`config.mk`:
```
export PLATFORM = ihp-sg13g2
export DESIGN_NAME = serial_addsub_ctrl
export DESIGN_NICKNAME = d
export VERILOG_FILES = /design/src/rtl/serial_addsub_ctrl_pkg.sv /design/src/rtl/serial_addsub_ctrl_full_adder.sv /design/src/rtl/serial_addsub_ctrl.sv
export SDC_FILE = /design/constraint.sdc
export NUM_CORES = 1
export LEC_CHECK = 0
export ABC_CLOCK_PERIOD_IN_PS = 1100
export BUFFER_PORTS_ARGS = -buffer_cell sg13g2_buf_4
export CORE_UTILIZATION = 50
export DETAILED_ROUTE_END_ITERATION = 10
export GPL_ROUTABILITY_DRIVEN = 0
export MAX_ROUTING_LAYER = Metal4
export PLACE_DENSITY = 0.77
export SLEW_MARGIN = 25
export SYNTH_ARGS = -nofsm -noshare
export SYNTH_HDL_FRONTEND = slang
export SYNTH_SLANG_ARGS = --single-unit
```
`constraint.sdc`:
```
create_clock -name clk -period 1.1 [get_ports clk]
set_input_delay 0.055 -clock clk [delete_from_list [all_inputs] [get_ports clk]]
set_output_delay 0.055 -clock clk [all_outputs]
set_load 0.01 [all_outputs]
```
`src/rtl/serial_addsub_ctrl_pkg.sv`:
```
// Shared encodings for the bit-serial add/subtract engine.
package serial_addsub_ctrl_pkg;

    // Encoding 2'd3 is unused and decodes as idle wherever state is examined.
    typedef enum logic [1:0] {
        ST_IDLE = 2'd0,
        ST_RUN  = 2'd1,
        ST_DONE = 2'd2
    } state_t;

    localparam logic OP_ADD = 1'b0;
    localparam logic OP_SUB = 1'b1;

endpackage

```
`src/rtl/serial_addsub_ctrl_full_adder.sv`:
```
// Single-bit full adder, time-shared by the serial engine across all bit positions.
module fullAdder (
    input  logic A,
    input  logic B,
    input  logic Ci,
    output logic S,
    output logic Ca
);

    assign S  = A ^ B ^ Ci;
    assign Ca = (A & B) | (Ci & (A ^ B));

endmodule

```
`src/rtl/serial_addsub_ctrl.sv`:
```
// Bit-serial WIDTH-bit add/subtract: operands stream LSB-first through one full adder.
// Handshakes: a transfer occurs on a rising edge where valid && ready; producers hold data until then.
module serial_addsub_ctrl
    import serial_addsub_ctrl_pkg::*;
#(
    parameter  int WIDTH = 8,
    localparam int CNT_W = $clog2(WIDTH)
) (
    input  logic             clk,
    input  logic             rst,
    input  logic             in_valid,
    output logic             in_ready,
    input  logic             op_sub,
    input  logic [WIDTH-1:0] A,
    input  logic [WIDTH-1:0] B,
    output logic             out_valid,
    input  logic             out_ready,
    output logic [WIDTH-1:0] S,
    output logic             Co,
    output logic             Ov
);

    localparam logic [CNT_W-1:0] CNT_LAST = CNT_W'(WIDTH - 1);

    state_t             state_q;
    logic [WIDTH-1:0]   a_sr_q;
    logic [WIDTH-1:0]   b_sr_q;
    logic               carry_q;
    logic [CNT_W-1:0]   cnt_q;
    logic [WIDTH-1:0]   s_q;
    logic               co_q;
    logic               ov_q;

    logic [WIDTH-1:0]   b_load_d;
    logic               sum_bit;
    logic               carry_d;

    // Subtraction is A + ~B + 1: invert B on load and seed the carry with 1.
    assign b_load_d = (op_sub == OP_SUB) ? ~B : B;

    fullAdder u_fa (
        .A  (a_sr_q[0]),
        .B  (b_sr_q[0]),
        .Ci (carry_q),
        .S  (sum_bit),
        .Ca (carry_d)
    );

    always_ff @(posedge clk) begin
        if (rst) begin
            state_q <= ST_IDLE;
            a_sr_q  <= '0;
            b_sr_q  <= '0;
            carry_q <= 1'b0;
            cnt_q   <= '0;
            s_q     <= '0;
            co_q    <= 1'b0;
            ov_q    <= 1'b0;
        end else begin
            case (state_q)
                ST_RUN: begin
                    s_q     <= {sum_bit, s_q[WIDTH-1:1]};
                    a_sr_q  <= a_sr_q >> 1;
                    b_sr_q  <= b_sr_q >> 1;
                    carry_q <= carry_d;
                    cnt_q   <= cnt_q + CNT_W'(1);
                    if (cnt_q == CNT_LAST) begin
                        // carry_q here is the carry into the MSB.
                        ov_q    <= carry_q ^ carry_d;
                        co_q    <= carry_d;
                        state_q <= ST_DONE;
                    end
                end
                ST_DONE: begin
                    if (out_ready) begin
                        state_q <= ST_IDLE;
                    end
                end
                default: begin
                    if (in_valid) begin
                        a_sr_q  <= A;
                        b_sr_q  <= b_load_d;
                        carry_q <= (op_sub != OP_ADD);
                        cnt_q   <= '0;
                        state_q <= ST_RUN;
                    end
                end
            endcase
        end
    end

    assign in_ready  = (state_q != ST_RUN) && (state_q != ST_DONE);
    assign out_valid = (state_q == ST_DONE);
    assign S         = s_q;
    assign Co        = co_q;
    assign Ov        = ov_q;

endmodule
```
# Yosys cells after proc, flatten, opt, wreduce, memory -nomap -nowiden
# Index checks and enable logic that the tools add are counted.
# word_totals
register_bits	32
# op_classes
bitwise_logic	8
add_sub_neg	1
n_eq_ne	7
reduce_logical	6
mux	13
# op_table
cell	count
8-bit case mux with 2 select lines	2
8-bit 2-to-1 mux	3
8-bit NOT	1
2-bit 2-to-1 mux	3
3-bit case mux with 2 select lines	1
2-bit by 1-bit != test with 1-bit output (second input constant)	2
2-bit != test (second input constant)	2
2-bit case mux with 2 select lines	1
2-bit AND reduction	2
3-bit by 1-bit adder with 3-bit output (second input constant)	1
3-bit equality test (second input constant)	1
3-bit 2-to-1 mux	1
3-bit AND reduction	1
3-bit nonzero test	1
1-bit XOR	3
1-bit bitwise AND	2
2-bit by 1-bit equality test with 1-bit output (second input constant)	1
2-bit equality test (second input constant)	1
1-bit case mux with 2 select lines	1
2-bit nonzero test	1
1-bit logical AND	1
1-bit 2-to-1 mux	1
1-bit NOT	1
1-bit bitwise OR	1

# Depth between registers and ports, before layout
# Gate-level depths: netlist (run 1).
# logic_depth
depth_word	4
depth_mapped	6
ltp_nobuf	4

# Cells and area by module
# Synthesis (run 1) repeated with hierarchy kept, for this count alone.
# hier_totals
cells_unflattened	173
hier_area_um2	3022.4
# modules_own_cells
mod	n_inst	seq_area_each_um2	area_per_inst_um2	cells_per_inst
serial_addsub_ctrl	1	1567.6	2969.8	168
fullAdder	1	0.0	52.6	5

# Least setup slack after synthesis (run 1)
# Ideal clock, no wire load.
# synth_path
path_kind	reg2reg
start	register state_q[0]
end	register co_q, in the netlist Co
path_stages_with_launch	6
path_slack_ns	0.059
required_ns	0.975
t_arrival_ns	0.916
cell_sequence	dfrbpq_1 nor2b_2 buf_8 nand4_1 mux2_1 nor2b_1
# synth_between
elab_chain_len	2
# synth_rtl
element	line	text
start, declared	serial_addsub_ctrl.sv:25	state_t state_q;
start signal, assigned	serial_addsub_ctrl.sv:51	state_q <= ST_IDLE;
start signal, assigned	serial_addsub_ctrl.sv:71	state_q <= ST_DONE;
start signal, assigned	serial_addsub_ctrl.sv:76	state_q <= ST_IDLE;
2-bit by 1-bit equality test with 1-bit output	serial_addsub_ctrl.sv:60	case (state_q)
2-bit AND reduction (no line)	--	
end signal, assigned	serial_addsub_ctrl.sv:70	co_q <= carry_d;
end, declared	serial_addsub_ctrl.sv:31	logic co_q;
# No other way between the ends.
# A chain may end at the register's enable or synchronous reset.

# Final worst setup path (run 1)
# Ends and elaborated chain as after synthesis.

==> results of run 1 <==
==> kinds of logic (layout without fill, tap and decap cells) <==
| logic type | Yosys count | in the layout | synth area share, % |
|---|---|---|---|
| flops | 32 | 32 | 53.57 |
| mux | 8 | 8 | 4.960 |
| compound gates | 37 | 37 | 12.57 |
| other cells | 1 | 32 | 0.2480 |
| simple gates | 67 | 67 | 18.17 |
| buf+inv | 17 | 62 | 4.526 |
| xor+xnor | 12 | 12 | 5.952 |
==> per-layer routing <==
layer | share of wire [%] | GRT usage, % | vias up
Metal5 | 0 | - | -
Metal4 | 1.7 | 0 | 0
Metal3 | 40 | 9.051 | 17
Metal2 | 58 | 16.83 | 586
Metal1 | - | - | 730
==> sequential cells by signal, summed over array words and instances, names as in the netlist <==
register  count
S             8
a_sr_q        8
b_sr_q        8
cnt_q         3
state_q       2
Co            1
Ov            1
carry_q       1
==> power by group through the flow <==
stage,clock network [mW],registers [mW],logic [mW]
2_1_floorplan,0,1.69,0.167
3_3_place_gp,0,1.69,0.247
3_5_place_dp,0,1.69,0.254
4_1_cts,0.577,1.68,0.257
5_1_grt,0.629,1.68,0.293
6_report,0.555,1.68,0.263
==> per-stage QoR <==
step / hold slack, ns / worst slack, ns
2_1_floorplan: 0.1693 / 0.05904
3_3_place_gp: 0.2256 / 0.07621
3_5_place_dp: 0.2340 / 0.04577
4_1_cts: 0.006648 / 0.02136
5_1_grt: 0.02818 / 0.02628
6_report: 0.02181 / 0.1206
==> cell type report <==
type | instances | area [um^2]
Sequential cell | 32 | 1568
Fill cell | 261 | 1640
Timing Repair Buffer | 48 | 624.2
Multi-Input combinational cell | 124 | 1225
Inverter | 5 | 27.22
Tie cell | 32 | 232.2
Clock buffer | 9 | 130.6
==> critical path, stage by stage (launching register included) <==
cell,delay [ns]
dfrbpq_1,0.25
nor2b_2,0.18
nand4_1,0.11
buf_2,0.11
mux2_1,0.13
nor2b_1,0.08
==> layout by cell type (no fill, tap or decap), drive strengths merged, types with 5 or more instances in the layout <==
| cell type | Yosys | final |
|---|---|---|
| mux2 | 8 | 8 |
| a21oi | 22 | 22 |
| nand2 | 25 | 25 |
| a22oi | 10 | 10 |
| nor3 | 8 | 8 |
| buf | 12 | 56 |
| dfrbpq | 32 | 32 |
| inv | 5 | 5 |
| nor2 | 24 | 24 |
| tiehi | 1 | 32 |
| xor2 | 9 | 9 |
==> what timing repair did <==
item	4_1_cts	5_1_grt
setup buffers	0	1
endpoints found under the setup margin	0	17
endpoints found under the hold margin	2	0
hold buffers	1	0
gates resized for setup	0	4
==> path summary, 6_finish.rpt <==
kind                                          endpoint                     from
worst max-delay path                   Co$_SDFFE_PP0P_  state_q[0]$_SDFFE_PP0P_
worst min-delay path            a_sr_q[7]$_SDFFE_PP0P_                     A[7]
worst max register to register         Co$_SDFFE_PP0P_  state_q[0]$_SDFFE_PP0P_
worst min register to register  b_sr_q[2]$_SDFFE_PP0P_   b_sr_q[2]$_SDFFE_PP0P_
==> results.toml, run 1 <==
[run_status]
outcome = "finished, final reports clean"

[synth]
ys_types = 24
synth_top_flop_cell = "dfrbpq_1"
synth_seq_cells = 32
syn_avg_cell_area_um2 = 16.82
synth-seq-area-share_pct = 53.57
yosys_warnings = 1
synth_top_cell_by_area = "dfrbpq_1"
synth_area_leaders = "dfrbpq_1, a21oi_1, nand2_1"
synth_common_cells = "dfrbpq_1, nand2_1, nor2_1, a21oi_1"
yosysMostFrequentCell = "dfrbpq_1"
syn_area_mm2 = 0.002927
synth_top_cell_area_share_pct = 53.57
synthCells = 174

[clocking]
cts_root_buffer = "buf_4"
cts_tree = "built"
clk_transition_reported_paths_ns = 0.04
cts_buffer_depth = 2
cts_sinks = 32
clock_latency_ns = 0.22
h-tree-depth = 3
cts_buffers = 9

[drt]
vias = 1333
wirelength_um = 5057
wl_metal4_um = 87
metal3_length_um = 2029
ant_nets = 0
detail_route.vias_per_cell = 5.332
drcViolationCount = 0
first_pass_iters = 4
dr.first_iter.drc_count = 93
routedWlPerCell_um = 20.23
metal2_length_um = 2940

[worst_setup_path]
critPathLaunchType = "register"
r2r_setup_slack_ns = 0.12
cp_data_arrival_time_ns = 1.08
end_kind = "register"
cp_max_fo = 8
worstSetupPathType = "register to register"
cp.required_ns = 1.20
rr_worst_depth = 5

[placed_design]
hpwl_um = 3960
placed_cell_area_mm2 = 0.003636
dp_cells = 239
place.port_buffers = 32

[grt]
grt_max_degree = 9
track_usage_pct = 8.668
antenna_found_initial = 0
overflow = 0
first_global_vias = 1382
grt_pass1_wl_um = 8359

[die]
core_mm2 = 0.005447
die_area_mm2 = 0.01243
die_w_um = 111.5
die_h_um = 111.5
num_tap_cells = 0
start_util_pct = 53.73
row_count = 19
ios = 33

[timing]
slew_violations = 0
skew_ns = 0.004424
timing.final.crit_period_ns = 0.9794
fmax_ghz = 1.021
max-slew-margin-rel_pct = 93.52
hold_viol_final = 0
worstMarginPinSlew_ns = 0.1625
finalCritPeriodShare_pct = 89.03
rsz0062_at_grt = "no"
drv_fanout = 0
setup_viol = 0
tns_ns = 0

[power]
p_total_mw = 2.495
p_comb_share_pct = 10.5
internal_power_mw = 2.081
p_leak_nw = 125.3
power_switching_mw = 0.4146
clkPwrFrac_pct = 22.2
p_per_area_mw_per_mm2 = 655.5
irDropWorstVdd_mv = 2.944
swShare_pct = 16.61
seq_power_share_pct = 67.2

[finish]
synthToLayoutAreaGrowth_pct = 30.07
fin_util_pct = 69.89
final_area_mm2 = 0.003807
nNetsFinal = 273
fin_cells = 250
diodes = 0
drive_gt1_share_pct = 20.40

[worst_hold_path]
hold_depth = 3
hold_class = "input pin to register"

[job]
max_cap_violations = 0
Power figures use the tool's default switching activity.
==> run 2: changes to the inputs <==
--- a/config.mk
+++ b/config.mk
@@ -5,13 +5,13 @@
 export SDC_FILE = /design/constraint.sdc
 export NUM_CORES = 1
 export LEC_CHECK = 0
-export ABC_CLOCK_PERIOD_IN_PS = 1100
+export ABC_CLOCK_PERIOD_IN_PS = 1200
 export BUFFER_PORTS_ARGS = -buffer_cell sg13g2_buf_4
-export CORE_UTILIZATION = 50
+export CORE_UTILIZATION = 58
 export DETAILED_ROUTE_END_ITERATION = 10
 export GPL_ROUTABILITY_DRIVEN = 0
 export MAX_ROUTING_LAYER = Metal4
-export PLACE_DENSITY = 0.77
+export PLACE_DENSITY = 0.85
 export SLEW_MARGIN = 25
 export SYNTH_ARGS = -nofsm -noshare
 export SYNTH_HDL_FRONTEND = slang
==> constraint.sdc (replaced) <==
create_clock -name clk -period 1.2 [get_ports clk]
set_input_delay 0.06 -clock clk [delete_from_list [all_inputs] [get_ports clk]]
set_output_delay 0.06 -clock clk [all_outputs]
set_load 0.01 [all_outputs]
==> results.toml, run 2 (same netlist as run 1, synthesis figures left out) <==
[clocking]
cts_tree = "built"
cts_root_buffer = "buf_4"
clk_transition_reported_paths_ns = 0.04
clock_latency_ns = 0.21
cts_sinks = 32
h-tree-depth = 3
cts_buffers = 9
cts_buffer_depth = 2

[worst_hold_path]
hold_depth = 3
hold_path_end = "a_sr_q[7]$_SDFFE_PP0P_"
hp-start = "A[7]"
hold_class = "input pin to register"

[run_status]
outcome = "finished, final reports clean"

[timing]
worstMarginPinSlew_ns = 0.2361
timing.final.crit_period_ns = 1.079
rsz0062_at_grt = "no"
hold_viol_final = 0
fmax_ghz = 0.9269
slew_violations = 0
drv_fanout = 0
max-slew-margin-rel_pct = 90.58
setup_viol = 0
finalCritPeriodShare_pct = 89.91
tns_ns = 0
skew_ns = 0.003034

[worst_setup_path]
rr_worst_depth = 5
cp_data_arrival_time_ns = 1.17
worstSetupPathType = "register to register"
critPathLaunch = "state_q[0]$_SDFFE_PP0P_"
end_kind = "register"
critPathLaunchType = "register"
cp_max_fo = 8
r2r_start = "state_q[0]$_SDFFE_PP0P_"
reg2reg_to = "Co$_SDFFE_PP0P_"
cp.required_ns = 1.29
r2r_setup_slack_ns = 0.12

[drt]
dr.first_iter.drc_count = 64
drcViolationCount = 0
vias = 1350
wirelength_um = 4965
routedWlPerCell_um = 19.86
first_pass_iters = 4
detail_route.vias_per_cell = 5.400
ant_nets = 0

[die]
ios = 33
die_w_um = 106.0
num_tap_cells = 0
die_area_mm2 = 0.01124
core_mm2 = 0.004801
row_count = 18
die_h_um = 106.0
start_util_pct = 60.96

[finish]
drive_gt1_share_pct = 17.60
nFillCells = 198
diodes = 0
mostFrequentLayoutCell = "buf_4"
nNetsFinal = 273
final_cell_mix = "buf_4, dfrbpq_1, tiehi"
synthToLayoutAreaGrowth_pct = 28.95

[power]
irDropWorstVdd_mv = 4.247
p_leak_nw = 88.52
p_total_mw = 2.278
p_per_area_mw_per_mm2 = 603.5

[grt]
track_usage_pct = 9.638
first_global_vias = 1463
antenna_found_initial = 0
overflow = 0
grt_max_degree = 9
grt_pass1_wl_um = 8496

[job]
max_cap_violations = 0

[placed_design]
place.port_buffers = 32
hpwl_um = 4051
## run 2: per-stage QoR
step	worst slack (ns)	std cells	cell area (um^2)	hold WS [ns]	util, %
CTS	0.09449	248	3745	0.006013	78.00
global route	0.02768	250	3774	0.02283	78.61
finish	0.1211	250	3774	0.03671	78.61
floorplan	0.1590	205	3152	0.1743	-
detailed placement	0.1133	239	3614	0.2308	75.28
global placement	0.1381	239	3614	0.2275	75.28
## run 2: area by class of cell
cell class / instances / area [um^2] / share of cell area (%)
multi-input cells: 124 / 1225 / 32.45
tie cells: 32 / 232.2 / 6.154
flip-flops and latches: 32 / 1568 / 41.54
repair buffers: 48 / 591.5 / 15.67
clock buffers: 9 / 130.6 / 3.462
inverters: 5 / 27.22 / 0.7212
## run 2: power by group
part / internal (mW) / total, mW / switching, mW
combinational: 0.113 / 0.232 / 0.119
clock: 0.273 / 0.506 / 0.232
sequential: 1.51 / 1.54 / 0.0275
## run 2: worst max-delay path by stage
stage / end / depth (start not counted)
after floorplan: Co$_SDFFE_PP0P_ / 5
after global placement: Ov$_SDFFE_PP0P_ / 5
after detailed placement: Ov$_SDFFE_PP0P_ / 5
after CTS: b_sr_q[1]$_SDFFE_PP0P_ / 5
after global routing: Ov$_SDFFE_PP0P_ / 5
final: Co$_SDFFE_PP0P_ / 5
## run 2: layer usage
metal / global-route usage [%] / vias up / routed length [um]
Metal1: - / 730 / -
Metal2: 19.03 / 601 / 2931
Metal3: 9.759 / 19 / 1942
Metal4: 0.08768 / 0 / 91
Metal5: - / - / 0
## run 2: critical path, stage by stage, from the launching register on
cell      delay (ns)
dfrbpq_1        0.26
nor2b_2         0.21
nand4_1         0.17
buf_1           0.11
mux2_1          0.13
nor2b_1         0.08
## run 2: timing repair
item,CTS,global route
setup buffers,0,1
endpoints found under the setup margin,0,11
hold endpoints to repair,0,2
hold buffers,0,1
resized for setup,0,1
==> run 3: changes to the inputs <==
--- a/config.mk
+++ b/config.mk
@@ -8,10 +8,11 @@
 export ABC_CLOCK_PERIOD_IN_PS = 1200
 export BUFFER_PORTS_ARGS = -buffer_cell sg13g2_buf_4
 export CORE_UTILIZATION = 58
+export CTS_CLUSTER_DIAMETER = 200
 export DETAILED_ROUTE_END_ITERATION = 10
 export GPL_ROUTABILITY_DRIVEN = 0
 export MAX_ROUTING_LAYER = Metal4
-export PLACE_DENSITY = 0.85
+export PLACE_DENSITY = 0.86
 export SLEW_MARGIN = 25
 export SYNTH_ARGS = -nofsm -noshare
 export SYNTH_HDL_FRONTEND = slang
==> results.toml, run 3 (same netlist as run 1, synthesis figures left out) <==
[clocking]
cts_root_buffer = "buf_4"
cts_buffers = 9
clock_latency_ns = 0.22
cts_sinks = 32
cts_buffer_depth = 2
clk_transition_reported_paths_ns = 0.04
cts_tree = "built"
h-tree-depth = 3

[finish]
drive_gt1_share_pct = 18.95
nNetsFinal = 271
multiInputGateArea_mm2 = 0.001225
final_cell_mix = "buf_4, dfrbpq_1, tiehi"
fin_cells = 248
synthToLayoutAreaGrowth_pct = 28.64
diodes = 0
final_area_mm2 = 0.003765
seq_area_mm2 = 0.001568
nFillCells = 210
mostFrequentLayoutCell = "buf_4"

[worst_setup_path]
critPathLaunch = "state_q[0]$_SDFFE_PP0P_"
r2r_start = "state_q[0]$_SDFFE_PP0P_"
cp_data_arrival_time_ns = 1.19
critPathLaunchType = "register"
cp.required_ns = 1.30
worstSetupPathType = "register to register"
crit_chain = "nor2b_2 > nand4_1 > mux2_1 > nor2b_1"
end_kind = "register"
cp_max_fo = 8
path_delay_family = "simple AND/OR/NAND/NOR gates"
path_buf_inv = 0
cp_slowest_cell = "dfrbpq_1"
max_stage_delay_ns = 0.25

[die]
num_tap_cells = 0
core_mm2 = 0.004801
start_util_pct = 60.96
die_area_mm2 = 0.01124
ios = 33
row_count = 18
die_h_um = 106.0
die_w_um = 106.0

[drt]
drcViolationCount = 0
dr.first_iter.drc_count = 114
ant_nets = 0
wl_metal4_um = 210
metal3_length_um = 2127
metal2_length_um = 2855
dr.max_layer_used = "Metal4"
detail_route.vias_per_cell = 5.560
vias = 1379
first_pass_iters = 4
routedWlPerCell_um = 20.94
wirelength_um = 5193

[placed_design]
dp_cells = 238
placed_cell_area_mm2 = 0.003611
hpwl_um = 4069
place.port_buffers = 32

[timing]
max-slew-margin-rel_pct = 90.28
worstMarginPinSlew_ns = 0.2437
fmax_ghz = 0.9168
rsz0062_at_grt = "no"
hold_viol_final = 0
timing.final.crit_period_ns = 1.091
finalCritPeriodShare_pct = 90.89
tns_ns = 0
slew_violations = 0
skew_ns = 0.003235
drv_fanout = 0
setup_viol = 0

[grt]
first_global_vias = 1423
antenna_found_initial = 0
grt_max_degree = 9
overflow = 0
grt_pass1_wl_um = 8647
track_usage_pct = 9.901

[run_status]
outcome = "finished, final reports clean"

[worst_hold_path]
hp-start = "A[7]"
hold_class = "input pin to register"

[power]
irDropWorstVdd_mv = 3.741
p_per_area_mw_per_mm2 = 607.0
p_total_mw = 2.285
p_leak_nw = 86.55

[job]
max_cap_violations = 0
==> run 3: changes by cell type in the layout (fill, tap and decap cells not counted) <==
| cell | previous run | this run |
|---|---|---|
| buf_1 | 14 | 9 |
| buf_2 | 1 | 4 |
==> run 3: power breakdown <==
part           internal, mW  switching [mW]
registers              1.51          0.0270
logic                 0.114           0.122
clock network         0.273           0.237
total                  1.90           0.385
==> run 3: per-stage QoR <==
step	utilization [%]	worst slack (ns)	hold slack, ns
after floorplan	-	0.1590	0.1743
after global placement	75.21	0.1359	0.2193
after detailed placement	75.21	0.08634	0.2301
after CTS	77.93	0.04408	0.003798
after global routing	78.42	0.006095	0.02188
final	78.42	0.1093	0.02007
==> run 3: area by class of cell <==
cell class	instances	share of cell area, %
multi-input combinational	124	32.53
tie	32	6.169
timing repair buffer	46	15.47
clock buffer	9	3.470
sequential	32	41.64
inverter	5	0.7229
==> run 3: final timing paths <==
| check | end | slack, ns | cells after the start |
|---|---|---|---|
| worst max-delay path | Co$_SDFFE_PP0P_ | 0.11 | 4 |
| worst min-delay path | a_sr_q[7]$_SDFFE_PP0P_ | 0.02 | 3 |
| worst max register to register | Co$_SDFFE_PP0P_ | 0.11 | 4 |
| worst min register to register | b_sr_q[4]$_SDFFE_PP0P_ | 0.31 | 2 |
==> run 3: routing by layer <==
| layer | track usage [%] | up-vias |
|---|---|---|
| Metal5 | - | - |
| Metal4 | 0 | 0 |
| Metal3 | 10.29 | 33 |
| Metal2 | 19.29 | 616 |
| Metal1 | - | 730 |
==> run 3: what timing repair did <==
item / 4_1_cts / 5_1_grt
hold buffers: 0 / 1
setup buffers: 0 / 0
setup endpoints to repair: 0 / 18
resized for setup: 0 / 2
endpoints found under the hold margin: 0 / 2
==> run 3: tightest hold or removal path: cells and delay by family <==
family                 cells  cell delay [ns]
buffers and inverters      1             0.06
AO/OA/AOI/OAI              1             0.05
AND/OR/NAND/NOR            1             0.03
